<file path="config.mk">
export PLATFORM = ihp-sg13g2
export DESIGN_NAME = serial_frame_rx
export DESIGN_NICKNAME = d
export VERILOG_FILES = /design/src/rtl/serial_frame_pkg.sv /design/src/rtl/sipo_shift_reg.sv /design/src/rtl/serial_frame_rx.sv
export SDC_FILE = /design/constraint.sdc
export NUM_CORES = 1
export LEC_CHECK = 0
export ABC_CLOCK_PERIOD_IN_PS = 2200
export BUFFER_PORTS_ARGS = -buffer_cell sg13g2_buf_4
export CAP_MARGIN = 20
export CORE_MARGIN = 24
export CORE_UTILIZATION = 30
export CTS_BUF_LIST = sg13g2_buf_8 sg13g2_buf_16
export DETAILED_ROUTE_END_ITERATION = 8
export PLACE_DENSITY_LB_ADDON = 0.08
export SLEW_MARGIN = 20
export SYNTH_ARGS = -nofsm -noshare
export SYNTH_HDL_FRONTEND = slang
export SYNTH_SLANG_ARGS = --single-unit
</file>
<file path="constraint.sdc">
create_clock -name clk -period 2.2 [get_ports clk]
set_input_delay 0.11 -clock clk [delete_from_list [all_inputs] [get_ports clk]]
set_output_delay 0.11 -clock clk [all_outputs]
set_load 0.005 [all_outputs]
</file>
<file path="src/rtl/serial_frame_pkg.sv">
// Shared types and line-level constants for the serial frame receive path.
package serial_frame_pkg;

  typedef enum logic [2:0] {
    IDLE   = 3'd0,
    DATA   = 3'd1,
    PARITY = 3'd2,
    STOP   = 3'd3,
    BREAK  = 3'd4
  } rx_state_t;

  localparam logic LINE_IDLE = 1'b1;
  localparam logic START_BIT = 1'b0;
  localparam logic STOP_BIT  = 1'b1;

endpackage

</file>
<file path="src/rtl/sipo_shift_reg.sv">
// Serial-in parallel-out register; shifts right so the first bit received lands in bit 0.
module sipo_shift_reg #(
  parameter int WIDTH = 8
) (
  input  logic             clk,
  input  logic             i_clr,
  input  logic             i_shift_en,
  input  logic             i_din,
  output logic [WIDTH-1:0] o_q
);

  logic [WIDTH-1:0] r_q;

  always_ff @(posedge clk) begin
    if (i_clr) begin
      r_q <= '0;
    end else if (i_shift_en) begin
      r_q <= {i_din, r_q[WIDTH-1:1]};
    end
  end

  assign o_q = r_q;

endmodule

</file>
<file path="src/rtl/serial_frame_rx.sv">
// Idle-high one-bit-per-clock frame receiver with a single-entry valid/ready output.
// Optional even parity bit enabled by defining SERIAL_FRAME_RX_PARITY_EN.
module serial_frame_rx
  import serial_frame_pkg::*;
#(
  parameter int WIDTH = 8
) (
  input  logic             clk,
  input  logic             reset,
  input  logic             sdin,
  output logic [WIDTH-1:0] dout,
  output logic             dout_valid,
  input  logic             dout_ready,
  output logic             frame_err,
  output logic             parity_err,
  output logic             overrun
);

  localparam int CNT_W = $clog2(WIDTH);
  localparam logic [CNT_W-1:0] CNT_LAST = CNT_W'(WIDTH - 1);

  rx_state_t        r_state;
  logic [CNT_W-1:0] r_cnt;
  logic [WIDTH-1:0] r_dout;
  logic             r_dout_valid;
  logic             r_frame_err;
  logic             r_overrun;
  logic [WIDTH-1:0] w_shift;
  logic             w_start;
  logic             w_shift_en;

  assign w_start    = (r_state == IDLE) && (sdin == START_BIT);
  assign w_shift_en = (r_state == DATA);

  sipo_shift_reg #(.WIDTH(WIDTH)) u_sipo (
    .clk        (clk),
    .i_clr      (reset | w_start),
    .i_shift_en (w_shift_en),
    .i_din      (sdin),
    .o_q        (w_shift)
  );

`ifdef SERIAL_FRAME_RX_PARITY_EN
  logic r_par;
  logic r_par_bad;
  logic r_parity_err;
  assign parity_err = r_parity_err;
`else
  assign parity_err = 1'b0;
`endif

  always_ff @(posedge clk) begin
    if (reset) begin
      r_state      <= IDLE;
      r_cnt        <= '0;
      r_dout       <= '0;
      r_dout_valid <= 1'b0;
      r_frame_err  <= 1'b0;
      r_overrun    <= 1'b0;
`ifdef SERIAL_FRAME_RX_PARITY_EN
      r_par        <= 1'b0;
      r_par_bad    <= 1'b0;
      r_parity_err <= 1'b0;
`endif
    end else begin
      r_frame_err <= 1'b0;
      r_overrun   <= 1'b0;
`ifdef SERIAL_FRAME_RX_PARITY_EN
      r_parity_err <= 1'b0;
`endif
      // A load in STOP below overrides this drain on the same edge.
      if (r_dout_valid && dout_ready) begin
        r_dout_valid <= 1'b0;
      end

      case (r_state)
        IDLE: begin
          if (w_start) begin
            r_cnt <= '0;
`ifdef SERIAL_FRAME_RX_PARITY_EN
            r_par     <= 1'b0;
            r_par_bad <= 1'b0;
`endif
            r_state <= DATA;
          end
        end

        DATA: begin
          r_cnt <= r_cnt + 1'b1;
`ifdef SERIAL_FRAME_RX_PARITY_EN
          r_par <= r_par ^ sdin;
`endif
          if (r_cnt == CNT_LAST) begin
`ifdef SERIAL_FRAME_RX_PARITY_EN
            r_state <= PARITY;
`else
            r_state <= STOP;
`endif
          end
        end

`ifdef SERIAL_FRAME_RX_PARITY_EN
        PARITY: begin
          r_par_bad <= (sdin != r_par);
          r_state   <= STOP;
        end
`endif

        STOP: begin
          if (sdin == STOP_BIT) begin
`ifdef SERIAL_FRAME_RX_PARITY_EN
            if (r_par_bad) r_parity_err <= 1'b1;
            else
`endif
            if (!r_dout_valid || dout_ready) begin
              r_dout       <= w_shift;
              r_dout_valid <= 1'b1;
            end else begin
              r_overrun <= 1'b1;
            end
            r_state <= IDLE;
          end else begin
            r_frame_err <= 1'b1;
            r_state     <= BREAK;
          end
        end

        // Wait for the line to return high so a held-low line is not a new start.
        BREAK: begin
          if (sdin == LINE_IDLE) begin
            r_state <= IDLE;
          end
        end

        default: r_state <= IDLE;
      endcase
    end
  end

  assign dout       = r_dout;
  assign dout_valid = r_dout_valid;
  assign frame_err  = r_frame_err;
  assign overrun    = r_overrun;

endmodule

</file>
---- Word-level counts from Yosys, hierarchy flattened ----
Index checks and enable logic that the tools add are counted.
word-level totals
  register bits ........................... 25
cells by class
  $add $sub $neg .......................... 1
  eq/ne operators ......................... 7
  mux-type cells .......................... 13
  bitwise operators ....................... 3
  reductions and logical operators ........ 11
operators with widths
  cell                 number
  $mux 3               5
  $pmux 3 s4           1
  $eq 3x3->1 const B   2
  $mux 1               6
  $ne 2x2->1 const B   3
  $pmux 3 s2           1
  $reduce_and 3->1     2
  $add 3x1->3 const B  1
  $eq 3x1->1 const B   1
  $eq 3x2->1 const B   1
  $logic_not 3->1      1
  $reduce_or 3->1      1
  $logic_and 1x1->1    2
  $not 1->1            2
  $reduce_and 2->1     1
  $reduce_bool 2->1    1
  $reduce_or 2->1      1
  $logic_not 1->1      1
  $logic_or 1x1->1     1
  $or 1x1->1           1

---- Longest topological paths before layout ----
  depth in word-level cells ............... 5
  mapped depth ............................ 5
  mapped depth without buffers ............ 3

---- By module ----
From an unflattened synthesis, not the netlist that was laid out.
second synthesis, totals
  cells, all modules ...................... 120
  area, all modules ....................... 2,189.9 um^2
modules (own cells, without submodules)
  module           times used  cells an instance  area each (um^2)
  serial_frame_rx  1           86                 1,564.0
  sipo_shift_reg   1           34                 626.0

---- Worst setup path before layout ----
Ideal clock, no wire load.
  path kind ............................... flip-flop to flip-flop
  start ................................... register r_state[0]
  end ..................................... register r_dout[0] (netlist: dout[0])
  setup time .............................. 0.122 ns
  data arrival time ....................... 0.887 ns
  data required time ...................... 2.078 ns
  setup slack ............................. 1.191 ns
  cell stages (with the launch flop) ...... 5
  path buffers ............................ 1
  cell sequence ........................... dfrbpq_1 > buf_8 > nand3b_1 > nor3_2 > mux2_1
on the way
  word-level cells in the longest chain between the ends .. 2
RTL lines
  what                        RTL line                text
  start: declaration          serial_frame_rx.sv:22   rx_state_t r_state;
  start signal: assignment    serial_frame_rx.sv:54   r_state <= IDLE;
  start signal: assignment    serial_frame_rx.sv:84   r_state <= DATA;
  start signal: assignment    serial_frame_rx.sv:97   r_state <= STOP;
  $eq 3x2->1                  serial_frame_rx.sv:76   case (r_state)
  $reduce_and 3->1 (no line)  --
  end signal: assignment      serial_frame_rx.sv:116  r_dout <= w_shift;
  end: declaration            serial_frame_rx.sv:24   logic [WIDTH-1:0] r_dout;
Every way passes these cells.
A chain may end at the register's enable or synchronous reset.

---- Worst setup path in the final report ----
  start ................................... register r_state[2]
  end ..................................... register r_dout[3] (netlist: dout[3])
Same word-level chain as after synthesis.

==> impl_metrics.csv <==
group,metric,value,unit
place,portBuffers,14,
timing,worst_pin_slew,0.365,ns
setup_path,critPathArrivalTime,1.11,ns
finish,final_core_util,39.3,%
clock_network,postCtsSetupRepairBufs,0,
routing,num_vias,858,
place,dpl_worst_slack,1.12,ns
setup_path,crit_fanout,8,
logic_synthesis,ys_seq_area_share,56.6,%
power,leakagePower,263,nW
routing,wire_per_inst,20.2,um
logic_synthesis,synth.avg_cell_area,17.9,um^2
setup_path,startpoint_type,"flop",
setup_path,worst_setup_path_end_kind,"flop",
place,place_area,2500,um^2
logic_synthesis,synth_cell_types,21,
logic_synthesis,yosys_warnings,1,
logic_synthesis,syn_area,2160,um^2
floorplan,taps,0,
floorplan,die_w,133,um
timing,period_needed,1.08,ns
finish,finalInstanceArea,2640,um^2
grt,grt_start_max_net_pins,9,
finish,area_growth,21.9,%
timing,rsz0062_at_grt,"no",
routing,drtIter0Drc,22,
clock_network,cts_max_path_buffers,2,
finish,register_area,1220,um^2
job,drv_cap,0,
clock_network,path_clk_slew,0.03,ns
routing,vias_per_cell,5.23,
timing,maxSlewViolCount,0,
floorplan,die_h,133,um
finish,multi_input_area,815,um^2
clock_network,h-tree-depth,2,
logic_synthesis,postSynthCellCount,121,
grt,gr-total-overflow,0,
hold_path,hold_path.class,"primary input to flop",
timing,setup_tns,0,ns
grt,grt_pass1_vias,908,
timing,slew_headroom,85.4,%
floorplan,ioPinCount,16,
place,place.gp.congestion,0.480,
routing,dr.pass1.iters,4,
timing,period_share,49.1,%
setup_path,crit_start,"r_state[2]",
timing,setup_slack,1.12,ns
timing,finalSetupViolations,0,
finish,layout.nets,167,
status,status,"finished, final reports clean",
clock_network,cts_hold_buf,0,
clock_network,clkSinkCount,25,
floorplan,start_util,32.3,%
clock_network,cts_tree,"built",
power,max-vdd-ir-drop,0.00167,V
place,hpwl,2.53,mm
setup_path,critPathKind,"flop to flop",
floorplan,rows,21,
routing,ant_nets,0,
finish,final_cells,164,
logic_synthesis,ys_ff_latch,25,
power,cellPowerDensity,355,nW/um^2
finish,drive_gt1_share,12.2,%
grt,grt_pass1_wl,5.52,mm
logic_synthesis,ys.flop_type,"dfrbpq_1",
finish,num_antenna_cells,0,
routing,drcViolationCount,0,
hold_path,min_from,"reset",
timing,fmax,925,MHz
floorplan,core_area,6710,um^2
clock_network,clock-root-buffer,"buf_8",
timing,drv_fanout,0,
clock_network,cts_made_buffers,5,
setup_path,required,2.23,ns
floorplan,fp.dieArea,17700,um^2
clock_network,clkLatencyLatePin,0.14,ns
setup_path,rr_startpoint,"r_state[2]",
clock_network,cts_resized,0,
timing,fin_skew,0.000487,ns
routing,drt_wl_total,3.31,mm
place,placed_cells,156,
grt,grtUsageTotal,2.89,%
timing,hold_violations,0,
grt,antenna_found_initial,0,
finish,fillCellCount,432,
[logic make-up after synthesis]
family | count (synthesis) | synth area share, %
AND/OR/NAND/NOR | 49 | 21.0
multiplexers | 8 | 6.71
buffers and inverters | 14 | 5.11
AO/OA/AOI/OAI | 23 | 9.89
flip-flops | 25 | 56.6
other | 2 | 0.671
[final cells by class]
cell class	count	area share, %
Clock buffer	5	4.47
Clock inverter	3	0.619
Inverter	4	0.825
Multi-Input combinational cell	80	30.9
Sequential cell	25	46.4
Tie cell	26	7.15
Timing Repair Buffer	21	9.63
[cells in the final DEF (no fill, tap or decap)]
| master | synthesis | layout |
|---|---|---|
| buf_8 | 1 | 5 |
| o21ai_1 | 12 | 12 |
| nand3_1 | 9 | 9 |
| inv_1 | 4 | 7 |
| nor2_1 | 1 | 1 |
| dfrbpq_1 | 25 | 25 |
| buf_1 | 9 | 7 |
| tiehi | 1 | 25 |
| mux2_1 | 8 | 8 |
| nor3_1 | 6 | 6 |
| or2_1 | 3 | 3 |
| buf_4 | 0 | 14 |
| nand4_1 | 2 | 2 |
| nor2b_1 | 20 | 20 |
| and3_1 | 1 | 1 |
| nor3_2 | 1 | 1 |
| a21oi_1 | 10 | 10 |
| nand2_1 | 3 | 3 |
| tielo | 1 | 1 |
| nand2b_1 | 2 | 2 |
| a221oi_1 | 1 | 1 |
| nand3b_1 | 1 | 1 |
[registers in the layout (all words and copies together), names as in the netlist]
signal,count
overrun,1
r_state,3
dout,8
dout_valid,1
u_sipo.o_q,8
r_cnt,3
frame_err,1
[synthesized netlist by cell type (2+ instances only)]
cell type	count	area (um^2)
mux2_1	8	145
nand2b_1	2	18.1
buf_1	9	65.3
o21ai_1	12	109
or2_1	3	27.2
nand3_1	9	81.6
a21oi_1	10	90.7
nor2b_1	20	181
nand4_1	2	21.8
nand2_1	3	21.8
dfrbpq_1	25	1220
inv_1	4	21.8
nor3_1	6	54.4
[per-layer routing]
metal	up-vias	routed length (um)	track usage (%)	share of wire, %
Metal5	-	0	0	0
Metal4	0	17	0	0.51
Metal3	2	1600	4.68	48
Metal2	368	1690	7.15	51
Metal1	488	-	-	-
[critical path, stage by stage (launching register included)]
cell      delay [ns]
dfrbpq_1        0.19
nand3b_1        0.19
nor3_2          0.35
mux2_1          0.23
[where the power goes]
group	switching [mW]	internal (mW)
registers	0.00193	0.620
logic	0.0205	0.00893
clock network	0.114	0.172
[final timing paths]
path	endpoint	slack, ns	cells after the start
worst max-delay path	dout[3]	1.12	3
worst max register to register	dout[3]	1.12	3
worst min register to register	r_state[1]	0.29	2
worst min-delay path	dout_valid	0.12	2
[per-stage QoR]
step	hold slack (ns)	power [mW]
floorplan	0.169	0.650
global placement	0.267	0.656
detailed placement	0.275	0.657
CTS	0.118	0.947
global route	0.119	0.973
finish	0.120	0.937
(Power assumes the default switching activity.)
